<file path="config.mk">
export PLATFORM = asap7
export DESIGN_NAME = mem_arbiter_flat
export DESIGN_NICKNAME = d
export VERILOG_FILES = /design/src/rtl/mem_arb_pkg.sv /design/src/rtl/mem_arbiter_if.sv /design/src/rtl/mem_arbiter.sv /design/src/flat_wrapper.sv
export SDC_FILE = /design/constraint.sdc
export NUM_CORES = 1
export LEC_CHECK = 0
export BUFFER_PORTS_ARGS = -buffer_cell BUFx2_ASAP7_75t_R
export CELL_PAD_IN_SITES_DETAIL_PLACEMENT = 0
export CELL_PAD_IN_SITES_GLOBAL_PLACEMENT = 1
export CORE_MARGIN = 0.75
export CORE_UTILIZATION = 40
export CORNER = TC
export CTS_CLUSTER_DIAMETER = 5
export DETAILED_ROUTE_END_ITERATION = 8
export GPL_TIMING_DRIVEN = 0
export PLACE_DENSITY_LB_ADDON = 0.05
export REMOVE_ABC_BUFFERS = 1
export SLEW_MARGIN = 15
export SYNTH_ARGS = -nofsm -noshare
export SYNTH_HDL_FRONTEND = slang
export SYNTH_SLANG_ARGS = --single-unit
</file>
<file path="constraint.sdc">
# times in ps, capacitances in fF
create_clock -name clk -period 570 [get_ports clk]
set_clock_uncertainty 10 [all_clocks]
set_input_delay 28.5 -clock clk [delete_from_list [all_inputs] [get_ports clk]]
set_output_delay 28.5 -clock clk [all_outputs]
set_load 2 [all_outputs]
</file>
<file path="src/rtl/mem_arb_pkg.sv">
// Shared types and default widths for the program/data memory arbiter.
package mem_arb_pkg;

  localparam int unsigned AW_DEF = 5;
  localparam int unsigned DW_DEF = 8;

  typedef enum logic [2:0] {
    IDLE,
    CPU_ADDR,
    CPU_DATA,
    LD_ADDR,
    LD_DATA
  } arb_state_t;

  typedef enum logic {
    OWN_CPU,
    OWN_LD
  } owner_t;

endpackage

</file>
<file path="src/rtl/mem_arbiter_if.sv">
// Bundle of the CPU port, loader port and memory-side signals of the arbiter.
// slave: the arbiter's view; master: the surrounding CPU/loader/memory.
interface mem_arbiter_if
  import mem_arb_pkg::*;
#(
  parameter int unsigned AW = AW_DEF,
  parameter int unsigned DW = DW_DEF
);

  logic          cpu_req;
  logic          cpu_wr;
  logic [AW-1:0] cpu_addr;
  logic [DW-1:0] cpu_wdata;
  logic          cpu_gnt;
  logic          cpu_rvalid;
  logic [DW-1:0] cpu_rdata;

  logic          ld_req;
  logic          ld_wr;
  logic [AW-1:0] ld_addr;
  logic [DW-1:0] ld_wdata;
  logic          ld_gnt;
  logic          ld_rvalid;
  logic [DW-1:0] ld_rdata;

  logic          mem_rd;
  logic          mem_wr;
  logic [AW-1:0] mem_addr;
  logic [DW-1:0] mem_wdata;
  logic [DW-1:0] mem_rdata;

  logic          busy;

  modport slave (
    input  cpu_req, cpu_wr, cpu_addr, cpu_wdata,
    output cpu_gnt, cpu_rvalid, cpu_rdata,
    input  ld_req, ld_wr, ld_addr, ld_wdata,
    output ld_gnt, ld_rvalid, ld_rdata,
    output mem_rd, mem_wr, mem_addr, mem_wdata,
    input  mem_rdata,
    output busy
  );

  modport master (
    output cpu_req, cpu_wr, cpu_addr, cpu_wdata,
    input  cpu_gnt, cpu_rvalid, cpu_rdata,
    output ld_req, ld_wr, ld_addr, ld_wdata,
    input  ld_gnt, ld_rvalid, ld_rdata,
    input  mem_rd, mem_wr, mem_addr, mem_wdata,
    output mem_rdata,
    input  busy
  );

endinterface

</file>
<file path="src/rtl/mem_arbiter.sv">
// Two-requester arbiter for the single-port program/data memory. The CPU has
// fixed priority; a loader that has waited MAX_WAIT cycles beats the CPU.
// Every access is a two-cycle ADDR/DATA transaction.
module mem_arbiter
  import mem_arb_pkg::*;
#(
  parameter int unsigned AW       = AW_DEF,
  parameter int unsigned DW       = DW_DEF,
  parameter int unsigned MAX_WAIT = 4
) (
  input  logic          clk,
  input  logic          rst_,
  mem_arbiter_if.slave  bus
);

  localparam int unsigned   WW       = (MAX_WAIT < 1) ? 1 : $clog2(MAX_WAIT + 1);
  localparam logic [WW-1:0] WAIT_MAX = WW'(MAX_WAIT);

  arb_state_t    state_q, state_d;
  owner_t        owner_q;
  logic [WW-1:0] wait_cnt;
  logic [AW-1:0] addr_q;
  logic [DW-1:0] wdata_q;
  logic [DW-1:0] rdata_q;
  logic          wr_q;
  logic          cpu_rvalid_q;
  logic          ld_rvalid_q;
  logic          in_addr;
  logic          in_data;
  logic          ld_owns;

  assign in_addr = (state_q == CPU_ADDR) || (state_q == LD_ADDR);
  assign in_data = (state_q == CPU_DATA) || (state_q == LD_DATA);
  assign ld_owns = (state_q == LD_ADDR)  || (state_q == LD_DATA);

  // State register.
  always_ff @(posedge clk or negedge rst_) begin
    if (!rst_) state_q <= IDLE;
    else       state_q <= state_d;
  end

  // Next-state: arbitrate whenever the bus is idle or finishing a DATA cycle.
  always_comb begin
    state_d = state_q;
    unique case (state_q)
      IDLE, CPU_DATA, LD_DATA: begin
        if (bus.ld_req && (!bus.cpu_req || wait_cnt == WAIT_MAX)) state_d = LD_ADDR;
        else if (bus.cpu_req)                                     state_d = CPU_ADDR;
        else                                                      state_d = IDLE;
      end
      CPU_ADDR: state_d = CPU_DATA;
      LD_ADDR:  state_d = LD_DATA;
      default:  state_d = IDLE;
    endcase
  end

  // Latch the winner's access on entry to an ADDR state; capture read data in DATA.
  always_ff @(posedge clk or negedge rst_) begin
    if (!rst_) begin
      addr_q       <= '0;
      wdata_q      <= '0;
      wr_q         <= 1'b0;
      owner_q      <= OWN_CPU;
      rdata_q      <= '0;
      cpu_rvalid_q <= 1'b0;
      ld_rvalid_q  <= 1'b0;
    end else begin
      if (state_d == CPU_ADDR) begin
        addr_q  <= bus.cpu_addr;
        wdata_q <= bus.cpu_wdata;
        wr_q    <= bus.cpu_wr;
        owner_q <= OWN_CPU;
      end else if (state_d == LD_ADDR) begin
        addr_q  <= bus.ld_addr;
        wdata_q <= bus.ld_wdata;
        wr_q    <= bus.ld_wr;
        owner_q <= OWN_LD;
      end
      if (in_data && !wr_q) rdata_q <= bus.mem_rdata;
      cpu_rvalid_q <= in_data && !wr_q && (owner_q == OWN_CPU);
      ld_rvalid_q  <= in_data && !wr_q && (owner_q == OWN_LD);
    end
  end

  // Starvation counter: counts loader-requesting cycles while the loader is not served.
  always_ff @(posedge clk or negedge rst_) begin
    if (!rst_)                                                wait_cnt <= '0;
    else if (state_d == LD_ADDR)                              wait_cnt <= '0;
    else if (bus.ld_req && !ld_owns && wait_cnt != WAIT_MAX)  wait_cnt <= wait_cnt + 1'b1;
  end

  assign bus.cpu_gnt    = in_addr && (owner_q == OWN_CPU);
  assign bus.ld_gnt     = in_addr && (owner_q == OWN_LD);
  assign bus.mem_rd     = in_addr && !wr_q;
  assign bus.mem_wr     = in_addr && wr_q;
  assign bus.mem_addr   = addr_q;
  assign bus.mem_wdata  = wdata_q;
  assign bus.cpu_rvalid = cpu_rvalid_q;
  assign bus.ld_rvalid  = ld_rvalid_q;
  assign bus.cpu_rdata  = rdata_q;
  assign bus.ld_rdata   = rdata_q;
  assign bus.busy       = (state_q != IDLE);

endmodule

</file>
<file path="src/flat_wrapper.sv">
// flat-port wrapper written by rule: the top's interface ports become plain ports
module mem_arbiter_flat import mem_arb_pkg::*;
#(
  parameter int unsigned AW       = AW_DEF,
  parameter int unsigned DW       = DW_DEF,
  parameter int unsigned MAX_WAIT = 4
)
  (clk, rst_, bus_cpu_req, bus_cpu_wr, bus_cpu_addr, bus_cpu_wdata, bus_cpu_gnt, bus_cpu_rvalid, bus_cpu_rdata, bus_ld_req, bus_ld_wr, bus_ld_addr, bus_ld_wdata, bus_ld_gnt, bus_ld_rvalid, bus_ld_rdata, bus_mem_rd, bus_mem_wr, bus_mem_addr, bus_mem_wdata, bus_mem_rdata, bus_busy);
  mem_arbiter_if #(.AW(AW), .DW(DW)) bus_i ();
  input  logic clk;
  input  logic rst_;
  input wire logic [$bits(bus_i.cpu_req)-1:0] bus_cpu_req;
  input wire logic [$bits(bus_i.cpu_wr)-1:0] bus_cpu_wr;
  input wire logic [$bits(bus_i.cpu_addr)-1:0] bus_cpu_addr;
  input wire logic [$bits(bus_i.cpu_wdata)-1:0] bus_cpu_wdata;
  output wire logic [$bits(bus_i.cpu_gnt)-1:0] bus_cpu_gnt;
  output wire logic [$bits(bus_i.cpu_rvalid)-1:0] bus_cpu_rvalid;
  output wire logic [$bits(bus_i.cpu_rdata)-1:0] bus_cpu_rdata;
  input wire logic [$bits(bus_i.ld_req)-1:0] bus_ld_req;
  input wire logic [$bits(bus_i.ld_wr)-1:0] bus_ld_wr;
  input wire logic [$bits(bus_i.ld_addr)-1:0] bus_ld_addr;
  input wire logic [$bits(bus_i.ld_wdata)-1:0] bus_ld_wdata;
  output wire logic [$bits(bus_i.ld_gnt)-1:0] bus_ld_gnt;
  output wire logic [$bits(bus_i.ld_rvalid)-1:0] bus_ld_rvalid;
  output wire logic [$bits(bus_i.ld_rdata)-1:0] bus_ld_rdata;
  output wire logic [$bits(bus_i.mem_rd)-1:0] bus_mem_rd;
  output wire logic [$bits(bus_i.mem_wr)-1:0] bus_mem_wr;
  output wire logic [$bits(bus_i.mem_addr)-1:0] bus_mem_addr;
  output wire logic [$bits(bus_i.mem_wdata)-1:0] bus_mem_wdata;
  input wire logic [$bits(bus_i.mem_rdata)-1:0] bus_mem_rdata;
  output wire logic [$bits(bus_i.busy)-1:0] bus_busy;
  assign bus_i.cpu_req = bus_cpu_req;
  assign bus_i.cpu_wr = bus_cpu_wr;
  assign bus_i.cpu_addr = bus_cpu_addr;
  assign bus_i.cpu_wdata = bus_cpu_wdata;
  assign bus_cpu_gnt = bus_i.cpu_gnt;
  assign bus_cpu_rvalid = bus_i.cpu_rvalid;
  assign bus_cpu_rdata = bus_i.cpu_rdata;
  assign bus_i.ld_req = bus_ld_req;
  assign bus_i.ld_wr = bus_ld_wr;
  assign bus_i.ld_addr = bus_ld_addr;
  assign bus_i.ld_wdata = bus_ld_wdata;
  assign bus_ld_gnt = bus_i.ld_gnt;
  assign bus_ld_rvalid = bus_i.ld_rvalid;
  assign bus_ld_rdata = bus_i.ld_rdata;
  assign bus_mem_rd = bus_i.mem_rd;
  assign bus_mem_wr = bus_i.mem_wr;
  assign bus_mem_addr = bus_i.mem_addr;
  assign bus_mem_wdata = bus_i.mem_wdata;
  assign bus_i.mem_rdata = bus_mem_rdata;
  assign bus_busy = bus_i.busy;
  mem_arbiter #(.AW(AW), .DW(DW), .MAX_WAIT(MAX_WAIT)) u_core (.clk(clk), .rst_(rst_), .bus(bus_i));
endmodule
</file>
==> results of run 1 <==
==> Yosys cell counts <==
master        n  area [µm²]
DFFASRHQNx1  31        11.8
OR5x1         1       0.117
BUFx6f        2       0.292
OR2x2         1      0.0875
INVx4         1      0.0875
XNOR2x2       1       0.160
OA211x2      17        1.98
OR4x1         2       0.204
NAND2x2       1       0.146
AO31x2        1       0.233
XOR2x2        1       0.160
BUFx2        16        1.17
OR3x1        28        2.45
AO21x1       10       0.875
NOR2x1        8       0.700
AND2x2        3       0.262
TIEHIx1       1      0.0437
AND3x1        9       0.787
INVx1        33        1.44
AO221x1       1       0.146
OA21x2        1       0.102
NAND2x1       3       0.262
==> path summary, 6_finish.rpt <==
kind | to | slack (ps) | cells past startpoint
min in group asynchronous | u_core.bus.cpu_rdata[6]$_DFFE_PN0P_ | 3 | 2
max in group asynchronous | u_core.bus.mem_wdata[7]$_DFFE_PN0P_ | 515 | 2
max | u_core.bus.mem_addr[1]$_DFFE_PN0P_ | 138 | 4
min reg2reg | u_core.bus.cpu_rvalid$_DFF_PN0_ | 61 | 1
min | u_core.bus.cpu_rdata[0]$_DFFE_PN0P_ | 3 | 3
max reg2reg | u_core.bus.mem_addr[1]$_DFFE_PN0P_ | 138 | 4
==> registers in the layout, indices dropped and copies added (netlist names) <==
signal / cells
u_core.bus.cpu_rdata: 8
u_core.bus.cpu_rvalid: 1
u_core.bus.ld_rvalid: 1
u_core.bus.mem_addr: 5
u_core.bus.mem_wdata: 8
u_core.owner_q: 1
u_core.state_q: 3
u_core.wait_cnt: 3
u_core.wr_q: 1
==> layout make-up <==
| type | instances | area, µm² |
|---|---|---|
| clock buffer | 8 | 0.787 |
| fill | 340 | 25.2 |
| inverter | 34 | 1.53 |
| multi-input combinational | 88 | 8.68 |
| sequential | 31 | 11.8 |
| tap | 56 | 1.63 |
| tie | 31 | 1.36 |
| timing repair buffer | 91 | 6.63 |
==> per-stage QoR <==
step	hold WS, ps	setup slack [ps]	utilization [%]	power, mW
2_1_floorplan	-2.66	217	-	0.265
3_3_place_gp	43.0	151	52.8	0.323
3_5_place_dp	43.3	154	52.8	0.323
4_1_cts	0.0577	145	55.7	0.368
5_1_grt	0.410	123	56.2	0.381
6_report	2.59	138	56.2	0.366
==> logic make-up (layout without fill, tap and decap cells) <==
| family | count (synthesis) | after routing | synth area share, % |
|---|---|---|---|
| AO/OA/AOI/OAI | 30 | 30 | 14.2 |
| AND/OR/NAND/NOR | 56 | 56 | 21.4 |
| XOR/XNOR | 2 | 2 | 1.37 |
| buffers and inverters | 52 | 133 | 12.7 |
| other | 1 | 31 | 0.186 |
| flip-flops | 31 | 31 | 50.1 |
==> worst min-delay path: stages <==
cell	delay (ps)
BUFx2	15
BUFx2	17
AO21x1	20
==> what timing repair did <==
item,in CTS,in global routing
endpoints found under the hold margin,39,4
setup endpoints to repair,0,0
hold buffers,12,4
==> metal layers <==
layer	wire length (µm)	part of all wire, %
M4	50	11
M5	28	6.0
M3	209	44
M2	182	39
M6	0	0
M7	0	0
==> power breakdown <==
part           switching (mW)  total [mW]  internal, mW
clock                  0.0212      0.0434        0.0223
sequential             0.0203       0.126         0.106
combinational           0.100       0.196        0.0963
==> run metrics, run 1 <==
CTS max path bufs=2; GR Layer Usage M3=13.1%; Fmax=2320 MHz; final net count=322; Slowest Stage Delay on Critical Path=114 ps; Rows=28; Cell variety after synth=22; RSZ-0062 raised after global routing=no; H-Tree Depth=2; slew at the pin closest to its max-slew limit=220 ps; Worst Path Class, Setup=flip-flop to flip-flop; Initial Util=40.8%; CTS tree=built; fraction of layout cells with a size suffix above 1=44.5%; yosys warns=1; TNS Setup=0 ps; cells after synthesis=172; Top cell by count, worst path=INVx1; final WL=470 µm; Data required, critical path=604 ps; crit path buf inv count=2; Final Instance Count excl. Fillers=339; #FFs+latches synth=31; critical-path maximum fanout=33; gr ovfl total=0; Worst-Skew Late Latency=51 ps; maxcap violations=0; M2 Use GR=15.0%; M4 usage=3.74%; wire per inst=1.39 µm; Iteration-0 DRC Markers=38; most common cell after layout, fill and taps aside=BUFx2; number of antenna diodes=0; min-delay src=bus_mem_rdata[0]; largest net degree at the start of global routing=34; CTS buffer count=5; final setup vio count=0; final worst path period share=75.8%; number of remaining DRC errors=0; setup bufs post-CTS=0; Worst VDD drop=2.20 mV; Ports=76; Power Dens Cells=11300 nW/µm²; die area=83.9 µm²; number of global-route vias before repair=1807; Hold Vio Cnt, Final=0; Setup crit end kind=flip-flop; largest delay contributor family on the critical path=compound AO/OA/AOI/OAI gates; Worst R2R Start=u_core.state_q[0]$_DFF_PN0_; Slowest cell on crit path=AO221x1; total global-route track usage=7.13%; Routed Antenna Nets=0; placed cell area=30.4 µm²; Via-to-Cell Ratio=5.55; Leak=20.9 nW; Placer Congestion=0.525; Worst Hold Class=input port to flip-flop; First-pass DRT Iterations=4; vias=1881; startpoint class of the critical path=flip-flop; first-pass GRT wire length=771 µm; area delta synth->final=38.0%; Mean Syn Cell Area=0.136 µm²; status=finished, final reports clean; sequential-to-total area share from yosys stat=50.1%; Die Wd=9.16 µm; synthesized area=23.5 µm²; core area=57.6 µm²; Tmin final=432 ps; commonest non-fill, non-tap cells in the layout=BUFx2 (97), INVx1 (33), DFFASRHQNx1 (31), TIEHIx1 (31), OR3x1 (28); Pins Over Slew Limit=0; CTS resizes=0; Reg clk slew, reported paths=30 ps; Arr. time, crit path=466 ps; slew margin rel.=31.2%; port buffer count=75; worst path cell trace=INVx1 -> AO221x1 -> INVx1 -> OA211x2; root buffer cell=BUFx2; crit path from=u_core.state_q[0]$_DFF_PN0_; clk sinks=31; fin area=32.4 µm²; die height=9.16 µm; Cells after DPL=315; GRT Max-Usage Layer=M2; DP Wirelength=333 µm
Power figures use the tool's default switching activity.
==> run 2: changes to the inputs <==
- CORE_UTILIZATION: 40 -> 34
- clock period: 570 -> 390 ps (I/O delays scaled with it)
==> run 2 against run 1 <==
Net effect: wire length rose by 6.0%; maximum frequency rose by 18%; hold slack improved by 5.5 ps; total power rose by 45%; critical endpoint is now u_core.bus.mem_wdata[5]$_DFFE_PN0P_; largest power group unchanged.
==> run metrics, run 2 (synthesis gave the netlist of run 1 again) <==
H-Tree Depth=2; Logic pwr share=54.1%; DP Wirelength=350 µm; Power Dens Cells=16300 nW/µm²; slew margin rel.=52.8%; Fmax=2720 MHz; total global-route track usage=6.58%; Setup crit end kind=flip-flop; Placer Congestion=0.520; placed cell area=30.5 µm²; Pins Over Slew Limit=0; RSZ-0062 raised after global routing=no; Cells after DPL=319; root buffer cell=BUFx2; Worst VDD drop=2.56 mV; fraction of layout cells with a size suffix above 1=45.3%; Hold Vio Cnt, Final=0; area of the multi-input gates=8.69 µm²; die area=96.2 µm²; TNS Setup=0 ps; sequential power share=34.7%; clk sinks=31; number of remaining DRC errors=0; critical-path maximum fanout=33; Fill cells=424; final WL=498 µm; First-pass DRT Iterations=2; Ports=76; Worst Hold Class=input port to asynchronous set/reset pin; Die Wd=9.81 µm; vias=1871; Worst-Skew Late Latency=50 ps; final worst path period share=94.1%; Arr. time, crit path=389 ps; Initial Util=35.1%; Iteration-0 DRC Markers=20; die height=9.81 µm; Reg area=11.8 µm²; slew at the pin closest to its max-slew limit=151 ps; Net Sw Power=0.206 mW; number of antenna diodes=0; Final Instance Count excl. Fillers=345; startpoint class of the critical path=flip-flop; Reg clk slew, reported paths=29 ps; Rows=30; core area=66.9 µm²; CTS max path bufs=2; Routed Antenna Nets=0; Leak=20.9 nW; CTS buffer count=5; sw frac=38.8%; final setup vio count=0; most common cell after layout, fill and taps aside=BUFx2; Via-to-Cell Ratio=5.42; clock power share=11.2%; Data required, critical path=412 ps; first-pass GRT wire length=831 µm; fin area=32.6 µm²; largest net degree at the start of global routing=34; CTS tree=built; Int Power=0.324 mW; Worst Path Class, Setup=flip-flop to flip-flop; Tmin final=367 ps; area delta synth->final=38.8%; wire per inst=1.44 µm; final net count=324; commonest non-fill, non-tap cells in the layout=BUFx2 (100), INVx1 (33), DFFASRHQNx1 (31), TIEHIx1 (31), OR3x1 (28); port buffer count=75; number of global-route vias before repair=1943; status=finished, final reports clean; gr ovfl total=0; maxcap violations=0
## run 2: cell types whose count changed in the layout (fill, tap and decap cells not counted), sizes merged
cell / delta
BUF: +2
## run 2: worst paths after layout
path                                                        to                         from  cells after the start  slack (ps)
min in group clk            u_core.bus.mem_addr[3]$_DFFE_PN0P_               bus_ld_addr[3]                      3           9
max in group asynchronous  u_core.bus.mem_wdata[4]$_DFFE_PN0P_                         rst_                      3         328
setup / recovery           u_core.bus.mem_wdata[5]$_DFFE_PN0P_  u_core.state_q[0]$_DFF_PN0_                      4          23
hold / removal              u_core.bus.mem_addr[4]$_DFFE_PN0P_                         rst_                      3           8
hold reg to reg                u_core.bus.cpu_rvalid$_DFF_PN0_   u_core.owner_q$_DFFE_PN0P_                      1          62
setup reg to reg           u_core.bus.mem_wdata[5]$_DFFE_PN0P_  u_core.state_q[0]$_DFF_PN0_                      4          23
## run 2: timing repair
| item | CTS | global route |
|---|---|---|
| resized for setup | 1 | 0 |
| hold endpoints to repair | 39 | 0 |
| setup buffers | 0 | 0 |
| hold buffers | 18 | 0 |
| setup endpoints to repair | 15 | 0 |
## run 2: critical path: stages (launching register included)
cell	delay (ps)
DFFASRHQNx1	83
INVx1	38
AO221x2	84
INVx1	83
OA211x2	46
## run 2: cell type report
class                   count  area share (%)
multi-input cells          88            26.7
flip-flops and latches     31            36.1
inverters                  34            4.70
repair buffers             93            20.8
clock buffers               8            2.19
tie cells                  31            4.16
well taps                  60            5.37
## run 2: stage by stage
| stage | total power, mW | worst slack [ps] | util (%) | hold WS, ps |
|---|---|---|---|---|
| finish | 0.530 | 22.8 | 48.7 | 8.04 |
| global placement | 0.474 | -33.6 | 45.6 | 34.2 |
| CTS | 0.535 | 21.7 | 48.7 | 7.75 |
| global route | 0.554 | 9.18 | 48.7 | 6.32 |
| floorplan | 0.388 | 37.5 | - | -11.7 |
| detailed placement | 0.474 | -31.3 | 45.6 | 34.3 |
## run 2: power groups by stage
stage | clock (mW) | sequential, mW | combinational, mW
2_1_floorplan | 0 | 0.183 | 0.204
3_3_place_gp | 0 | 0.187 | 0.287
3_5_place_dp | 0 | 0.187 | 0.287
4_1_cts | 0.0608 | 0.184 | 0.290
5_1_grt | 0.0632 | 0.187 | 0.304
6_report | 0.0593 | 0.184 | 0.287
## run 2: routing by layer
| layer | share of wire (%) | GRT usage [%] | wire length, µm | vias to the layer above |
|---|---|---|---|---|
| M7 | 0 | 0 | 0 | - |
| M2 | 38 | 12.7 | 189 | 974 |
| M4 | 9.0 | 3.40 | 45 | 42 |
| M6 | 0 | 0 | 0 | 0 |
| M5 | 6.8 | 3.24 | 34 | 0 |
| M3 | 46 | 13.0 | 227 | 106 |
| M1 | - | - | - | 749 |
==> run 3: changes to the inputs <==
- CORE_ASPECT_RATIO: not set -> 2
==> run 3 against run 2 <==
Net effect: final cell count increased by 7.5%; critical endpoint unchanged; highest routed layer unchanged; combinational power about the same; critical path type unchanged; global-route usage about the same; total power increased by 2.0%; die area increased by 1.6%; utilization increased by 0.77 points.
==> run metrics, run 3 (synthesis gave the netlist of run 1 again) <==
area delta synth->final=42.7%; Slowest cell on crit path=AO221x2; Net Sw Power=0.206 mW; pre-CTS setup slack=-33.9 ps; final worst path period share=93.4%; startpoint class of the critical path=flip-flop; Pins Over Slew Limit=0; Worst Path Class, Setup=flip-flop to flip-flop; largest net degree at the start of global routing=34; Top cell by count, worst path=INVx1; Hold WS=4.33 ps; DP Wirelength=363 µm; final WL=495 µm; final setup vio count=0; Routed Antenna Nets=0; commonest non-fill, non-tap cells in the layout=BUFx2 (95), INVx1 (33), DFFASRHQNx1 (31), TIEHIx1 (31), OR3x1 (28); sequential power share=34.1%; Ports=76; final net count=324; Slowest Stage Delay on Critical Path=84 ps; gr ovfl total=0; Worst-Skew Late Latency=53 ps; clk sinks=31; H-Tree Depth=2; RSZ-0062 raised after global routing=no; slew margin rel.=53.3%; Setup WS post-layout=25.7 ps; CTS max path bufs=2; vias=1889; die area=97.7 µm²; number of global-route vias before repair=1890; Power Dens Cells=16200 nW/µm²; fraction of layout cells with a size suffix above 1=45.3%; worst hold stages=3; number of antenna diodes=0; wire per inst=1.33 µm; Worst R2R Path Depth=4; Data required, critical path=416 ps; Initial Util=34.6%; total global-route track usage=6.61%; root buffer cell=BUFx4; CTS buffer count=5; critical-path maximum fanout=33; First-pass DRT Iterations=4; utilization after layout=49.4%; most common cell after layout, fill and taps aside=BUFx2; Rows=43; CTS tree=built; Logic pwr share=53.1%; clock power share=12.8%; Reg clk slew, reported paths=20 ps; status=finished, final reports clean; first-pass GRT wire length=799 µm; Via-to-Cell Ratio=5.09; number of remaining DRC errors=0; Worst VDD drop=7.50 mV; Hold Vio Cnt, Final=0; sw frac=38.1%; worst path cell trace=INVx1 -> AO221x2 -> INVx1 -> OA211x2; Arr. time, crit path=390 ps; Fmax=2740 MHz; maxcap violations=0; core area=67.7 µm²; Tmin final=364 ps; Setup crit end kind=flip-flop; Iteration-0 DRC Markers=26; Worst Hold Class=input port to flip-flop; port buffer count=75; die height=13.2 µm; slew at the pin closest to its max-slew limit=150 ps; Die Wd=7.37 µm; Placer Congestion=0.480; Int Power=0.335 mW; Leak=21.2 nW
-- run 3: cell count changes in the layout (fill, tap and decap cells not counted) --
cell and change:
BUFx2 -5, BUFx4 +5
-- run 3: metal layers --
metal / wire [µm] / track usage (%) / up-vias
M1: - / - / 749
M2: 165 / 12.0 / 984
M3: 255 / 14.1 / 119
M4: 48 / 2.92 / 37
M5: 25 / 3.05 / 0
M6: 0 / 0 / 0
M7: 0 / 0 / -
-- run 3: layout make-up --
type                       instances  area, µm²
clock buffer                       8      0.860
fill                             426       34.2
inverter                          34       1.53
multi-input combinational         88       8.69
sequential                        31       11.8
tap                               86       2.51
tie                               31       1.36
timing repair buffer              93       6.78
-- run 3: through the flow --
stage / instance area (µm²) / setup TNS, ps / total power [mW] / instances
final: 33.5 / 0 / 0.541 / 371
after global routing: 33.5 / 0 / 0.564 / 371
after CTS: 33.5 / 0 / 0.547 / 371
after detailed placement: 31.3 / -470 / 0.475 / 345
after global placement: 31.3 / -497 / 0.474 / 345
after floorplan: 23.3 / 0 / 0.388 / 184
-- run 3: critical path: cells and delay by family (launching register included) --
family          cells  cell delay (ps)
buf+inv             2              119
flops               1               81
compound gates      2              131
-- run 3: worst paths after layout --
kind                                        startpoint                             endpoint  slack (ps)
min reg2reg                 u_core.owner_q$_DFFE_PN0P_      u_core.bus.cpu_rvalid$_DFF_PN0_          63
max reg2reg                u_core.state_q[0]$_DFF_PN0_  u_core.bus.mem_wdata[5]$_DFFE_PN0P_          26
max in group asynchronous                         rst_           u_core.owner_q$_DFFE_PN0P_         332
min in group asynchronous                         rst_  u_core.bus.cpu_rdata[0]$_DFFE_PN0P_           7
max                        u_core.state_q[0]$_DFF_PN0_  u_core.bus.mem_wdata[5]$_DFFE_PN0P_          26
min                                     bus_ld_addr[2]   u_core.bus.mem_addr[2]$_DFFE_PN0P_           4
-- run 3: timing repair --
item	CTS	global route
hold buffers	18	0
endpoints found under the hold margin	39	0
setup buffers	0	0
setup endpoints to repair	15	0
gates resized for setup	1	0
-- run 3: power groups by stage --
| stage | Sequential [mW] | Combinational [mW] | Clock (mW) |
|---|---|---|---|
| after global placement | 0.187 | 0.287 | 0 |
| after floorplan | 0.183 | 0.204 | 0 |
| final | 0.184 | 0.287 | 0.0691 |
| after CTS | 0.185 | 0.291 | 0.0711 |
| after detailed placement | 0.187 | 0.287 | 0 |
| after global routing | 0.188 | 0.302 | 0.0745 |
